### config.mk
export PLATFORM = asap7
export DESIGN_NAME = mips_mc_ctrl
export DESIGN_NICKNAME = d
export VERILOG_FILES = /design/src/rtl/mips_mc_ctrl.sv
export SDC_FILE = /design/constraint.sdc
export NUM_CORES = 1
export LEC_CHECK = 0
export ABC_AREA = 1
export BUFFER_PORTS_ARGS = -buffer_cell BUFx2_ASAP7_75t_R
export CAP_MARGIN = 10
export CORE_MARGIN = 1
export CORE_UTILIZATION = 30
export CORNER = BC
export CTS_BUF_LIST = BUFx8_ASAP7_75t_R
export CTS_CLUSTER_SIZE = 8
export DETAILED_ROUTE_END_ITERATION = 6
export PLACE_DENSITY = 0.59
export SYNTH_ARGS = -nofsm -noshare
export SYNTH_HDL_FRONTEND = slang
export SYNTH_SLANG_ARGS = --single-unit
### constraint.sdc
# times in ps, capacitances in fF
create_clock -name Clk -period 225 [get_ports Clk]
set_input_delay 11.25 -clock Clk [delete_from_list [all_inputs] [get_ports Clk]]
set_output_delay 11.25 -clock Clk [all_outputs]
set_load 1 [all_outputs]
### src/rtl/mips_mc_ctrl.sv
// Multicycle MIPS control unit: Moore sequencer for fetch, decode, memory,
// R-type, branch and jump instructions, with a memory wait watchdog that
// parks the machine in HALT when MemReady stays low too long.
// Optional feature macro: MIPS_MC_ADDI_EN adds the ADDIEX/ADDIWB states for addi.
module mips_mc_ctrl #(
  parameter int unsigned WAIT_LIMIT = 15
) (
  input  logic       Clk,
  input  logic       Reset,
  input  logic [5:0] Op,
  input  logic [5:0] Funct,
  input  logic       Zero,
  input  logic       MemReady,
  output logic       IorD,
  output logic       MemRead,
  output logic       MemWrite,
  output logic       IRWrite,
  output logic       RegDst,
  output logic       MemtoReg,
  output logic       RegWrite,
  output logic       ALUSrcA,
  output logic       PCEn,
  output logic [1:0] ALUSrcB,
  output logic [1:0] ALUOp,
  output logic [1:0] PCSrc,
  output logic [3:0] State,
  output logic       IllegalOp,
  output logic       MemErr
);

  typedef enum logic [3:0] {
    StFetch  = 4'd0,
    StDecode = 4'd1,
    StMemAdr = 4'd2,
    StMemRd  = 4'd3,
    StMemWb  = 4'd4,
    StMemWr  = 4'd5,
    StExec   = 4'd6,
    StAluWb  = 4'd7,
    StBranch = 4'd8,
`ifdef MIPS_MC_ADDI_EN
    StAddiEx = 4'd9,
    StAddiWb = 4'd10,
`endif
    StJump   = 4'd11,
    StHalt   = 4'd15
  } state_e;

  localparam logic [8:0] WaitLimit = 9'(WAIT_LIMIT);

  state_e     state_q, state_d;
  logic [7:0] wait_q, wait_d;
  logic       mem_err_q, mem_err_d;
  logic       wait_hit;
  logic       in_mem;
  logic       op_illegal;

  // Funct only feeds the ALU decoder outside this block.
  logic unused_funct;
  assign unused_funct = ^Funct;

  // Next-state, wait counter and sticky error computation.
  always_comb begin
    state_d    = state_q;
    op_illegal = 1'b0;
    // This cycle's low MemReady would be the WAIT_LIMIT-th consecutive one.
    wait_hit   = (({1'b0, wait_q} + 9'd1) >= WaitLimit);

    case (state_q)
      StFetch: begin
        if (MemReady)      state_d = StDecode;
        else if (wait_hit) state_d = StHalt;
      end
      StDecode: begin
        case (Op)
          6'b100011, 6'b101011: state_d = StMemAdr;
          6'b000000:            state_d = StExec;
          6'b000100:            state_d = StBranch;
          6'b000010:            state_d = StJump;
`ifdef MIPS_MC_ADDI_EN
          6'b001000:            state_d = StAddiEx;
`endif
          default: begin
            state_d    = StFetch;
            op_illegal = 1'b1;
          end
        endcase
      end
      StMemAdr: state_d = (Op == 6'b100011) ? StMemRd : StMemWr;
      StMemRd: begin
        if (MemReady)      state_d = StMemWb;
        else if (wait_hit) state_d = StHalt;
      end
      StMemWb: state_d = StFetch;
      StMemWr: begin
        if (MemReady)      state_d = StFetch;
        else if (wait_hit) state_d = StHalt;
      end
      StExec:   state_d = StAluWb;
      StAluWb:  state_d = StFetch;
      StBranch: state_d = StFetch;
`ifdef MIPS_MC_ADDI_EN
      StAddiEx: state_d = StAddiWb;
      StAddiWb: state_d = StFetch;
`endif
      StJump:   state_d = StFetch;
      StHalt:   state_d = StHalt;
      default:  state_d = StFetch;
    endcase

    // Counter runs only while waiting in place; any entry or exit clears it.
    in_mem = (state_q == StFetch) || (state_q == StMemRd) || (state_q == StMemWr);
    wait_d = 8'd0;
    if (in_mem && !MemReady && (state_d == state_q)) begin
      wait_d = (wait_q == 8'hFF) ? wait_q : wait_q + 8'd1;
    end

    mem_err_d = mem_err_q | (state_d == StHalt);
  end

  // State register with asynchronous active-low reset.
  always_ff @(posedge Clk or negedge Reset) begin
    if (!Reset) begin
      state_q   <= StFetch;
      wait_q    <= 8'd0;
      mem_err_q <= 1'b0;
    end else begin
      state_q   <= state_d;
      wait_q    <= wait_d;
      mem_err_q <= mem_err_d;
    end
  end

  // Per-state datapath strobes; everything not named for a state stays 0.
  always_comb begin
    IorD      = 1'b0;
    MemRead   = 1'b0;
    MemWrite  = 1'b0;
    IRWrite   = 1'b0;
    RegDst    = 1'b0;
    MemtoReg  = 1'b0;
    RegWrite  = 1'b0;
    ALUSrcA   = 1'b0;
    PCEn      = 1'b0;
    ALUSrcB   = 2'b00;
    ALUOp     = 2'b00;
    PCSrc     = 2'b00;
    IllegalOp = 1'b0;

    case (state_q)
      StFetch: begin
        MemRead = 1'b1;
        ALUSrcB = 2'b01;
        // IR load and PC+4 commit only on the cycle the fetch completes.
        IRWrite = MemReady;
        PCEn    = MemReady;
      end
      StDecode: begin
        ALUSrcB   = 2'b11;
        IllegalOp = op_illegal;
      end
      StMemAdr: begin
        ALUSrcA = 1'b1;
        ALUSrcB = 2'b10;
      end
      StMemRd: begin
        MemRead = 1'b1;
        IorD    = 1'b1;
      end
      StMemWb: begin
        RegWrite = 1'b1;
        MemtoReg = 1'b1;
      end
      StMemWr: begin
        MemWrite = 1'b1;
        IorD     = 1'b1;
      end
      StExec: begin
        ALUSrcA = 1'b1;
        ALUOp   = 2'b10;
      end
      StAluWb: begin
        RegWrite = 1'b1;
        RegDst   = 1'b1;
      end
      StBranch: begin
        ALUSrcA = 1'b1;
        ALUOp   = 2'b01;
        PCSrc   = 2'b01;
        PCEn    = Zero;
      end
`ifdef MIPS_MC_ADDI_EN
      StAddiEx: begin
        ALUSrcA = 1'b1;
        ALUSrcB = 2'b10;
      end
      StAddiWb: RegWrite = 1'b1;
`endif
      StJump: begin
        PCSrc = 2'b10;
        PCEn  = 1'b1;
      end
      default: ;
    endcase
  end

  assign State  = state_q;
  assign MemErr = mem_err_q;

endmodule

## Word-level counts from Yosys, hierarchy flattened

Index checks and enable logic that the tools add are counted.

- Register bits after elaboration: 13
- Bits in latches: 0
- RAM bits: 0
- Bits in read-only memories: 0
- Bits of input ports: 16
- Output and inout port bits: 21
- Word-level logic and storage cells: 61
- Memories: 0

- Add/subtract/negate cells: 2
- Multipliers: 0
- Divide/modulo/power cells: 0
- Order comparisons: 1
- Equality and inequality tests: 18
- Shift-type cells: 0
- Mux-type cells: 23
- Bitwise gates (word level): 1
- Reductions and logical operators: 13

Operators with widths:

| cell | count |
|---|---|
| $pmux W4 S7 | 1 |
| $eq A4 B3 Y1 const B | 4 |
| $eq A4 B4 Y1 const B | 4 |
| $mux W4 | 4 |
| $mux W8 | 2 |
| $pmux W4 S4 | 1 |
| $eq A6 B6 Y1 const B | 2 |
| $mux W1 | 10 |
| $add A8 B1 Y9 const B | 1 |
| $ge A9 B4 Y1 const B | 1 |
| $add A8 B1 Y8 const B | 1 |
| $eq A4 B2 Y1 const B | 2 |
| $eq A8 B8 Y1 const B | 1 |
| $pmux W2 S2 | 2 |
| $reduce_or A2 Y1 | 4 |
| $eq A6 B2 Y1 const B | 1 |
| $eq A6 B3 Y1 const B | 1 |
| $logic_not A6 Y1 | 1 |
| $pmux W2 S3 | 1 |
| $reduce_or A5 Y1 | 1 |
| $eq A4 B1 Y1 const B | 1 |
| $eq A4 B4 Y1 | 1 |
| $logic_not A4 Y1 | 1 |
| $mux W3 | 1 |
| other kinds (7) | 9 |

## Logic depth before layout (Yosys ltp)

Gate-level depths: netlist of the first run.

- Depth after elaboration: 8
- Gate-level depth with buffers: 8
- Depth with buffers taken out: 8

## Worst setup path before layout of the first run

Ideal clock, no wire load.

- Path type: flip-flop to flip-flop
- Start point: register state_q[3] (netlist: State[3])
- End point: register wait_q[0]
- Library setup time: 15.4 ps
- Arrival: 172.6 ps
- Required time: 209.6 ps
- Setup slack: 37.0 ps
- Cell stages (with the launch flop): 8
- Buffers on the path: 0
- Clock period less this slack: 188.0 ps
- Cells stage by stage: DFFASRHQNx1 > NAND2x2 > NOR3x1 > NAND2x1 > OAI21x1 > NOR2x1 > AOI21x1 > NOR3x1

- Cells in the longest elaborated chain, start to end: 6
- Elaborated cells between the ends (all ways): 19
- Classes of those cells: eq/ne: 8; mux: 6; reduce/logical: 5

Ends and longest elaborated chain:

| item | RTL line | source |
|---|---|---|
| start, declared | 51 | `state_e state_q, state_d;` |
| start signal, assigned | 124 | `state_q <= StFetch;` |
| start signal, assigned | 128 | `state_q <= state_d;` |
| $mux W4, or another cell as far along | 72, 92, 97 |  |
| $mux W4, or another cell as far along | 96 | `if (MemReady) state_d = StFetch;` |
| $pmux W4 S7 or $logic_or A1 B1 Y1 (tied branches) | 69, 112 |  |
| $eq A4 B4 Y1 or $logic_and A1 B1 Y1 (tied branches) | 114 | `if (in_mem && !MemReady && (state_d == state_q)) begin` |
| $logic_and A1 B1 Y1 (*) | 114 |  |
| $mux W8 (*) | 114 |  |
| named net wait_d[0] | 52 | `logic [7:0] wait_q, wait_d;` |
| end signal, assigned | 129 | `wait_q <= wait_d;` |
| end, declared | 52 |  |

Mark *: on every way through the listed nets, which the timed path passes. The rest lies on a longest branch.
A chain may end at the register's enable or synchronous reset.

## Worst setup path in the final report of the first run

- Start point: register state_q[0] (netlist: State[0])
- End point: output port ALUSrcB[1]

- Cells in the longest elaborated chain, start to end: 2
- Elaborated cells between the ends (all ways): 4
- Classes of those cells: eq/ne: 2; mux: 1; reduce/logical: 1

Ends and longest elaborated chain:

| item | RTL line | source |
|---|---|---|
| $eq A4 B2 Y1, or another cell as far along | 150 | `case (state_q)` |
| $pmux W2 S3 (*) | 150 |  |
| end, declared | 23 | `output logic [1:0] ALUSrcB,` |

Mark *: on every way between the ends. The rest lies on a longest branch, timed or not.

==> reports/results.ini, run 1 <==
[place]
pre_cts_ws_ps=22.70
place_congestion=0.4887
hpwlAfterDp_um=238
placement.io_buffers=30
detailed_place.area_sq_um=17.26

[sta]
finalHoldViolations=0
final-setup-viol-count=0
timing.final.ws_setup_ps=17.93
slew_hr=0.7747
clock-skew-final_ps=1.068
fin_tns_setup_ps=0
clock.fmax_mhz=4829
finalWorstPathRequiredPeriod_ps=207.1
final_critical_path_share_of_the_clock_period=0.9203
rsz0062_at_grt=no
slew_viol_final=0
worst_slew_pin_slew_ps=72.11

[global_route]
first_global_vias=1015
grt_pass1_wl_um=446
pin_count_of_the_biggest_net_entering_global_routing=10
global_route.usage.total=0.04580
global_route.overflow_total=0

[clocking]
tritoncts=done
clk_latency_ps=32
cts-root-to-sink-buffers=2
post-cts-setup-buffers=0
cts.htree.levels=1
cts.sink_count=9
cts-buffers-inserted=3
ctsRootBufferMaster=BUFx8
clk_pin_slew_worst_paths_ps=8

[route]
vias_per_cell=5.106
routed_wl_um=269
drt_pre_antenna_iters=2
routedWlPerCell_um=1.293
drt.antenna.violating_nets=0
post-route-drc-count=0
drt_first_iter_violations=9
via_count=1062

[cells_and_area]
num-nets-final=177
drive_above_1_share=0.3875
stdcell_area_sq_um=17.98
syn2layout_area_growth_pct=33.88
insertedDiodeCount=0

[die]
starting_density=0.3120
floorplan.die_area_sq_um=75.52
std_cell_rows=24
core_region_area_sq_um=43.04
die_w_um=8.690
design.portCount=37
chipHeight_um=8.690

[worst_setup_path]
critPathRequiredTime_ps=214
r2r_cells=7
critPathLaunchType=register
worst_ep_arrival_time_ps=196
critPathCaptureType=primary output
timing_worst_setup_path_type=register to primary output
worstPathMaxFanout=7

[job]
timing.max_cap.violations=0

[yosys]
synth-seq-area-share=0.2541
synth_area_sq_um=13.43
synthArstFlopShare=1.000
yosysWarnings=1
postSynthAreaPerCell_sq_um=0.1158
post_synthesis_cells=116
ys_types=29
postSynth.topFlopCell=DFFASRHQNx1
synth-seq-cells=9

[status]
run_status=completed

[pwr]
worst_ir_drop_vdd_mv=2.819
cellPowerDensity_nw_per_um2=20440
power.leakage_nw=9.949

[worst_hold_path]
min_path_type=input pin to async pin

[path summary, 6_finish.rpt]
check | slack, ps | from | to
worst max-delay path | 18 | State[0] | ALUSrcB[1]
worst min-delay path | 2 | Reset | wait_q[3]
worst max register to register | 20 | State[1] | wait_q[1]
worst min register to register | 38 | MemErr | MemErr
max in group asynchronous | 213 | Reset | wait_q[1]
min in group Clk | 3 | MemReady | State[1]
[cell usage after synthesis, types with 3 or more instances]
cell	number	area share
NAND2x1	13	0.085
NOR3x1	6	0.072
AOI21x1	3	0.026
OR4x1	3	0.023
DFFASRHQNx1	9	0.25
OAI21x1	5	0.043
AO21x1	5	0.033
AND2x2	8	0.052
INVx1	21	0.068
NOR2x1	16	0.10
[critical path, stage by stage (launching register included)]
cell and delay [ps]:
DFFASRHQNx1 65, AND2x2 28, NAND2x1 17, NOR2x1 15, INVx1 14, NAND2x1 8, BUFx2 14
[registers in the layout, indices dropped and copies added, names as in the netlist]
signal / count
State: 4
wait_q: 4
MemErr: 1
[final cells by class]
| type | count | area (sq um) |
|---|---|---|
| Clock inverter | 1 | 0.04374 |
| Timing Repair Buffer | 35 | 2.595 |
| Inverter | 26 | 1.298 |
| Fill cell | 250 | 25.06 |
| Clock buffer | 3 | 0.5249 |
| Tap cell | 48 | 1.400 |
| Tie cell | 9 | 0.3937 |
| Sequential cell | 9 | 3.412 |
| Multi-Input combinational cell | 77 | 8.311 |
[logic make-up after synthesis]
logic type	after synthesis	share of synthesized area
buf+inv	29	0.1238
flops	9	0.2541
compound gates	18	0.1542
other cells	1	0.003257
simple gates	56	0.4289
xor+xnor	3	0.03583
[per-layer routing]
| metal | global-route usage | wire length (um) |
|---|---|---|
| M2 | 0.09932 | 109 |
| M3 | 0.08757 | 127 |
| M4 | 0.01945 | 20 |
| M5 | 0.01753 | 13 |
| M6 | 0 | 0 |
| M7 | 0 | 0 |
[power breakdown]
part	internal, mW	switching, mW	total (mW)	leakage [nW]
clock network	0.0610	0.0224	0.0835	0.473
logic	0.0978	0.107	0.205	8.52
registers	0.0581	0.0213	0.0793	0.958
[cell usage in the layout (no fill, tap or decap), types with 2 or more instances in the layout]
| master | instances |
|---|---|
| AO21x1 | 5 |
| NOR2x2 | 2 |
| AND2x2 | 8 |
| AND4x1 | 2 |
| BUFx8 | 3 |
| BUFx2 | 32 |
| OA21x2 | 2 |
| OR4x1 | 3 |
| TIEHIx1 | 9 |
| AOI21x1 | 3 |
| BUFx3 | 3 |
| NAND2x1 | 13 |
| NAND2x2 | 2 |
| XNOR2x2 | 2 |
| AND3x1 | 2 |
| INVx1 | 22 |
| NOR2x1 | 16 |
| INVx2 | 2 |
| OAI21x1 | 5 |
| DFFASRHQNx1 | 9 |
| NOR3x1 | 6 |
[stage by stage]
stage               power [mW]  std cells  hold WS (ps)    util
finish                  0.3675        208         1.901  0.4177
detailed placement      0.2853        202         16.31  0.4011
global placement        0.2843        202         16.40  0.4011
global route            0.3833        208         3.163  0.4177
floorplan               0.2387        124        -5.654       -
CTS                     0.3708        208         2.177  0.4177
[what timing repair did]
action | 4_1_cts | 5_1_grt
hold buffers | 2 | 0
endpoints found under the setup margin | 0 | 0
gates resized for setup | 0 | 0
endpoints found under the hold margin | 9 | 0
No activity file was read; power rests on OpenSTA's default activity.
==> inputs of run 2 (changes only) <==
GPL_TIMING_DRIVEN = 0   (was not set)
SLEW_MARGIN = 20   (was not set)
==> run 2 against run 1 <==
- via count decreased by 1.4%
- final area increased by 0.57%
- die area unchanged
- utilization increased by 0.24 points
- largest cell class unchanged
- largest power group unchanged
==> reports/results.ini, run 2 (synthesis results as in run 1) <==
[status]
run_status=completed

[cells_and_area]
insertedDiodeCount=0  ; unchanged
layout.cells.most_common=BUFx2
num-nets-final=177  ; unchanged
syn2layout_area_growth_pct=34.64
drive_above_1_share=0.3875  ; unchanged
final.fill_count=238  ; -4.8%
finalCoreUtilization=0.4201  ; +0.002371
layout_common_cells=BUFx2, INVx1, NOR2x1

[global_route]
global_route.usage.total=0.04577  ; about the same
grt_pass1_wl_um=451  ; +1.1%
pin_count_of_the_biggest_net_entering_global_routing=10  ; unchanged
first_global_vias=1043  ; +2.8%
global_route.overflow_total=0  ; unchanged

[pwr]
share_seq_of_total_power=0.184  ; -0.032
power_report.internal_total_mw=0.2212  ; +2.0%
clock_power_share=0.227  ; about the same
power.leakage_nw=10.12  ; +1.7%
cellPowerDensity_nw_per_um2=20640  ; +0.99%
pwr-share-comb=0.588  ; +0.031
swShare=0.4072  ; -0.002498
worst_ir_drop_vdd_mv=4.398  ; +56%
power.switching_mw=0.1520  ; +0.94%

[sta]
final-setup-viol-count=0  ; unchanged
finalWorstPathRequiredPeriod_ps=203.7  ; -3.371 ps
clock-skew-final_ps=0.6769  ; -0.3907 ps
fin_tns_setup_ps=0  ; unchanged
rsz0062_at_grt=no
slew_viol_final=0  ; unchanged
finalHoldViolations=0  ; unchanged
worst_slew_pin_slew_ps=70.54  ; -1.565 ps
final_critical_path_share_of_the_clock_period=0.9053  ; -0.01498
clock.fmax_mhz=4909  ; +1.7%
slew_hr=0.7795  ; +0.004892

[worst_setup_path]
critPathRequiredTime_ps=243  ; +29 ps
crit-reg2reg-capture=wait_q[0]
worstPathMaxFanout=6  ; -1
r2r_cells=7  ; unchanged
critPathCaptureType=register
timing_worst_setup_path_type=register to register
r2r_start=State[3]
worst_ep_arrival_time_ps=221  ; +26 ps
critPathLaunchType=register
r2r_setup_slack_ps=21  ; +2 ps

[die]
floorplan.die_area_sq_um=75.52  ; unchanged
starting_density=0.3120  ; unchanged
std_cell_rows=24  ; unchanged
chipHeight_um=8.690  ; unchanged
die_w_um=8.690  ; unchanged
core_region_area_sq_um=43.04  ; unchanged
design.portCount=37  ; unchanged

[clocking]
cts.htree.levels=1  ; unchanged
clk_pin_slew_worst_paths_ps=8  ; about the same
cts-buffers-inserted=3  ; unchanged
ctsRootBufferMaster=BUFx8
cts-root-to-sink-buffers=2  ; unchanged
ctsResizeCount=0  ; unchanged
clk_latency_ps=32  ; about the same
tritoncts=done
cts.sink_count=9  ; unchanged

[route]
routed_wl_um=273  ; +1.5%
drt_pre_antenna_iters=2  ; unchanged
post-route-drc-count=0  ; unchanged
drt_first_iter_violations=4  ; -5
via_count=1047  ; -1.4%
vias_per_cell=5.034  ; -1.4%
drt.antenna.violating_nets=0  ; unchanged
routedWlPerCell_um=1.313  ; +1.5%

[place]
placement.io_buffers=30  ; unchanged
place_congestion=0.4848  ; -0.80%
hpwlAfterDp_um=237.3  ; -0.29%

[worst_hold_path]
min_path_type=input pin to async pin

[job]
timing.max_cap.violations=0  ; unchanged

-- run 2: routing by layer --
layer | wire length [um] | part of all wire | up-vias | track usage
M1 | - | - | 439 | -
M2 | 113 | 0.41 | 539 | 0.09612
M3 | 122 | 0.45 | 51 | 0.09008
M4 | 21 | 0.077 | 18 | 0.01567
M5 | 15 | 0.055 | 0 | 0.02149
M6 | 0 | 0 | 0 | 0
M7 | 0 | 0 | - | 0
-- run 2: worst max-delay path, cell delays in order (launching register included) --
cell and delay, ps:
DFFASRHQNx1 63, NAND2x2 27, NOR3x1 22, NAND2x1 20, OAI21x1 12, NOR2x1 12
AOI21x1 19, NOR3x1 12
-- run 2: area by class of cell --
cell class              count  area (sq um)  area share
well taps                  48         1.400     0.07742
inverters                  26         1.298     0.07177
multi-input cells          77         8.311      0.4597
plain buffers               3        0.3645     0.02016
clock inverters             1       0.04374    0.002419
flip-flops and latches      9         3.412      0.1887
tie cells                   9        0.3937     0.02177
repair buffers             32         2.333      0.1290
clock buffers               3        0.5249     0.02903
-- run 2: power groups by stage --
stage / clock (mW) / combinational, mW / sequential (mW)
5_1_grt: 0.0878 / 0.231 / 0.0696
6_report: 0.0848 / 0.220 / 0.0688
2_1_floorplan: 0 / 0.170 / 0.0688
4_1_cts: 0.0854 / 0.223 / 0.0690
3_5_place_dp: 0 / 0.221 / 0.0698
3_3_place_gp: 0 / 0.220 / 0.0694
-- run 2: worst max path at each step --
| stage | start | end | slack, ps | depth (start not counted) |
|---|---|---|---|---|
| global route | State[3] | wait_q[1] | 15 | 7 |
| CTS | State[3] | wait_q[0] | 21 | 7 |
| global placement | State[3] | wait_q[1] | 23 | 7 |
| detailed placement | State[3] | wait_q[0] | 22 | 7 |
| floorplan | State[3] | wait_q[0] | 37 | 7 |
| finish | State[3] | wait_q[0] | 21 | 7 |
-- run 2: timing repair --
item,4_1_cts,5_1_grt
setup buffers,0,0
hold buffers,2,0
endpoints found under the hold margin,9,0
endpoints found under the setup margin,0,0
-- run 2: metrics by stage --
stage               cells  hold WS [ps]  area (sq um)  setup WS, ps  power, mW
finish                208         1.128         18.08         21.30     0.3732
CTS                   208         1.739         18.08         20.66     0.3771
detailed placement    202         16.19         17.36         21.94     0.2909
global placement      202         16.28         17.36         23.27     0.2897
global route          208         2.240         18.08         14.58     0.3886
floorplan             124        -5.654         13.78         36.99     0.2387
==> inputs of run 3 (changes only) <==
CORE_ASPECT_RATIO = 1.75   (was not set)
==> run 3 against run 2 <==
- utilization up 0.74 points
- clock skew down 0.13 ps
- count of clock-buffer cells in the layout unchanged
- critical path type unchanged
- critical endpoint unchanged
- largest power group unchanged
==> reports/results.ini, run 3 (synthesis results as in run 1) <==
[clocking]
cts.sink_count=9  ; unchanged
hold_buffers=2  ; unchanged
clk_latency_ps=32  ; about the same
ctsResizeCount=0  ; unchanged
post-cts-setup-buffers=0  ; unchanged
cts.htree.levels=1  ; unchanged
clk_pin_slew_worst_paths_ps=8  ; about the same
tritoncts=done
cts-buffers-inserted=3  ; unchanged
ctsRootBufferMaster=BUFx8
cts-root-to-sink-buffers=2  ; unchanged

[pwr]
swShare=0.4059  ; -0.001304
pwr-share-comb=0.590  ; +0.002
clock_power_share=0.225  ; -0.002
power.leakage_nw=10.12  ; unchanged
power.switching_mw=0.1512  ; -0.53%
post-layout-total-power_mw=0.3724  ; -0.21%
share_seq_of_total_power=0.185  ; about the same
worst_ir_drop_vdd_mv=6.349  ; +44%
power_report.internal_total_mw=0.2212  ; about the same
cellPowerDensity_nw_per_um2=20080  ; -2.7%

[worst_setup_path]
critPathCaptureType=register
critPathLaunchType=register
crit_slowest_cell=DFFASRHQNx1
r2r_setup_slack_ps=19  ; -2 ps
max_stage_delay_ps=62  ; about the same
worstPathMaxFanout=6  ; unchanged
path_cells=NAND2x2 -> NOR3x1 -> NAND2x1 -> OAI21x1 -> NOR2x1 -> AOI21x1 -> NOR3x1
critPathRequiredTime_ps=242  ; about the same
cell_occurring_most_often_along_the_worst_timing_path=NOR3x1
timing_worst_setup_path_type=register to register
worst_ep_arrival_time_ps=223  ; +2 ps

[cells_and_area]
ff_latch_area_sq_um=3.412  ; unchanged
num-nets-final=177  ; unchanged
final.fill_count=256  ; +7.6%
layout.cells.most_common=BUFx2
insertedDiodeCount=0  ; unchanged
area_used_by_multi_input_combinational_logic_sq_um=8.311  ; unchanged
syn2layout_area_growth_pct=38.11
drive_above_1_share=0.3875  ; unchanged
final-instance-count-excl-fill=224  ; +7.7%
layout_common_cells=BUFx2, INVx1, NOR2x1
stdcell_area_sq_um=18.55  ; +2.6%

[route]
vias_per_cell=4.674  ; -7.1%
post-route-drc-count=0  ; unchanged
routed_wl_um=272  ; -0.37%
via_count=1047  ; unchanged
routedWlPerCell_um=1.214  ; -7.5%
drt_first_iter_violations=4  ; unchanged
drt.antenna.violating_nets=0  ; unchanged
drt_pre_antenna_iters=2  ; unchanged

[global_route]
first_global_vias=1121  ; +7.5%
pin_count_of_the_biggest_net_entering_global_routing=10  ; unchanged
top_usage_layer=M3
grt_pass1_wl_um=457  ; +1.3%
m3_usage=0.1054  ; +0.01531
grt_util_m4=0.01359  ; -0.002080
globalRoutem2Util=0.07533  ; -0.02078
global_route.usage.total=0.04537  ; -0.0003954
global_route.overflow_total=0  ; unchanged

[sta]
timing.hold.ws_ps=1.448  ; +0.3199 ps
rsz0062_at_grt=no
fin_tns_setup_ps=0  ; unchanged
final_critical_path_share_of_the_clock_period=0.9137  ; +0.008358
slew_viol_final=0  ; unchanged
worst_slew_pin_slew_ps=71.65  ; +1.108 ps
slew_hr=0.7761  ; -0.003463
clock-skew-final_ps=0.5514  ; -0.1254 ps
final-setup-viol-count=0  ; unchanged
finalWorstPathRequiredPeriod_ps=205.6  ; +1.881 ps
clock.fmax_mhz=4864  ; -0.91%
finalHoldViolations=0  ; unchanged

[status]
run_status=completed

[die]
floorplan.die_area_sq_um=76.57  ; +1.4%
die_w_um=7.057  ; -19%
design.portCount=37  ; unchanged
chipHeight_um=10.85  ; +25%
core_region_area_sq_um=43.39  ; +0.81%
starting_density=0.3095  ; -0.002517
std_cell_rows=32  ; +33%

[place]
hpwlAfterDp_um=247.7  ; +4.4%
place_congestion=0.4782  ; -1.4%
detailed_place.area_sq_um=17.83  ; +2.7%
placed_instances=218  ; +7.9%
placement.io_buffers=30  ; unchanged

[worst_hold_path]
min_path_type=input pin to async pin

[job]
timing.max_cap.violations=0  ; unchanged

run 3: cell counts in the layout (fill, tap and decap cells not counted):
No cell type changed its count.
run 3: layout make-up:
cell class | count | area share
tie | 9 | 0.02123
clock inverter | 1 | 0.002358
buffer | 3 | 0.01965
tap | 64 | 0.1006
sequential | 9 | 0.1840
clock buffer | 3 | 0.02830
inverter | 26 | 0.06997
timing repair buffer | 32 | 0.1258
multi-input combinational | 77 | 0.4481
run 3: worst paths after layout:
kind	startpoint	endpoint	depth (start not counted)
worst max-delay path	State[3]	wait_q[0]	7
worst min register to register	MemErr	MemErr	1
worst min-delay path	Reset	wait_q[2]	3
worst max register to register	State[3]	wait_q[0]	7
max in group asynchronous	Reset	State[0]	3
min in group Clk	MemReady	State[1]	4
run 3: metal layers:
| layer | share of wire | wire (um) |
|---|---|---|
| M5 | 0.059 | 16 |
| M7 | 0 | 0 |
| M3 | 0.56 | 152 |
| M6 | 0 | 0 |
| M4 | 0.063 | 17 |
| M2 | 0.32 | 86 |
run 3: power by group through the flow:
stage	logic, mW	clock network [mW]	registers, mW
final	0.220	0.0838	0.0688
after global routing	0.230	0.0876	0.0693
after CTS	0.222	0.0851	0.0689
after detailed placement	0.221	0	0.0697
after global placement	0.220	0	0.0694
after floorplan	0.170	0	0.0688
run 3: worst max-delay path: cells and delay by family (launching register included):
kind	cells	cell delay [ps]
simple gates	5	94
compound gates	2	31
flops	1	62
run 3: through the flow:
| stage | utilization | worst slack (ps) |
|---|---|---|
| floorplan | - | 36.99 |
| global route | 0.4274 | 11.51 |
| CTS | 0.4274 | 19.36 |
| finish | 0.4274 | 19.42 |
| detailed placement | 0.4110 | 21.26 |
| global placement | 0.4110 | 23.28 |
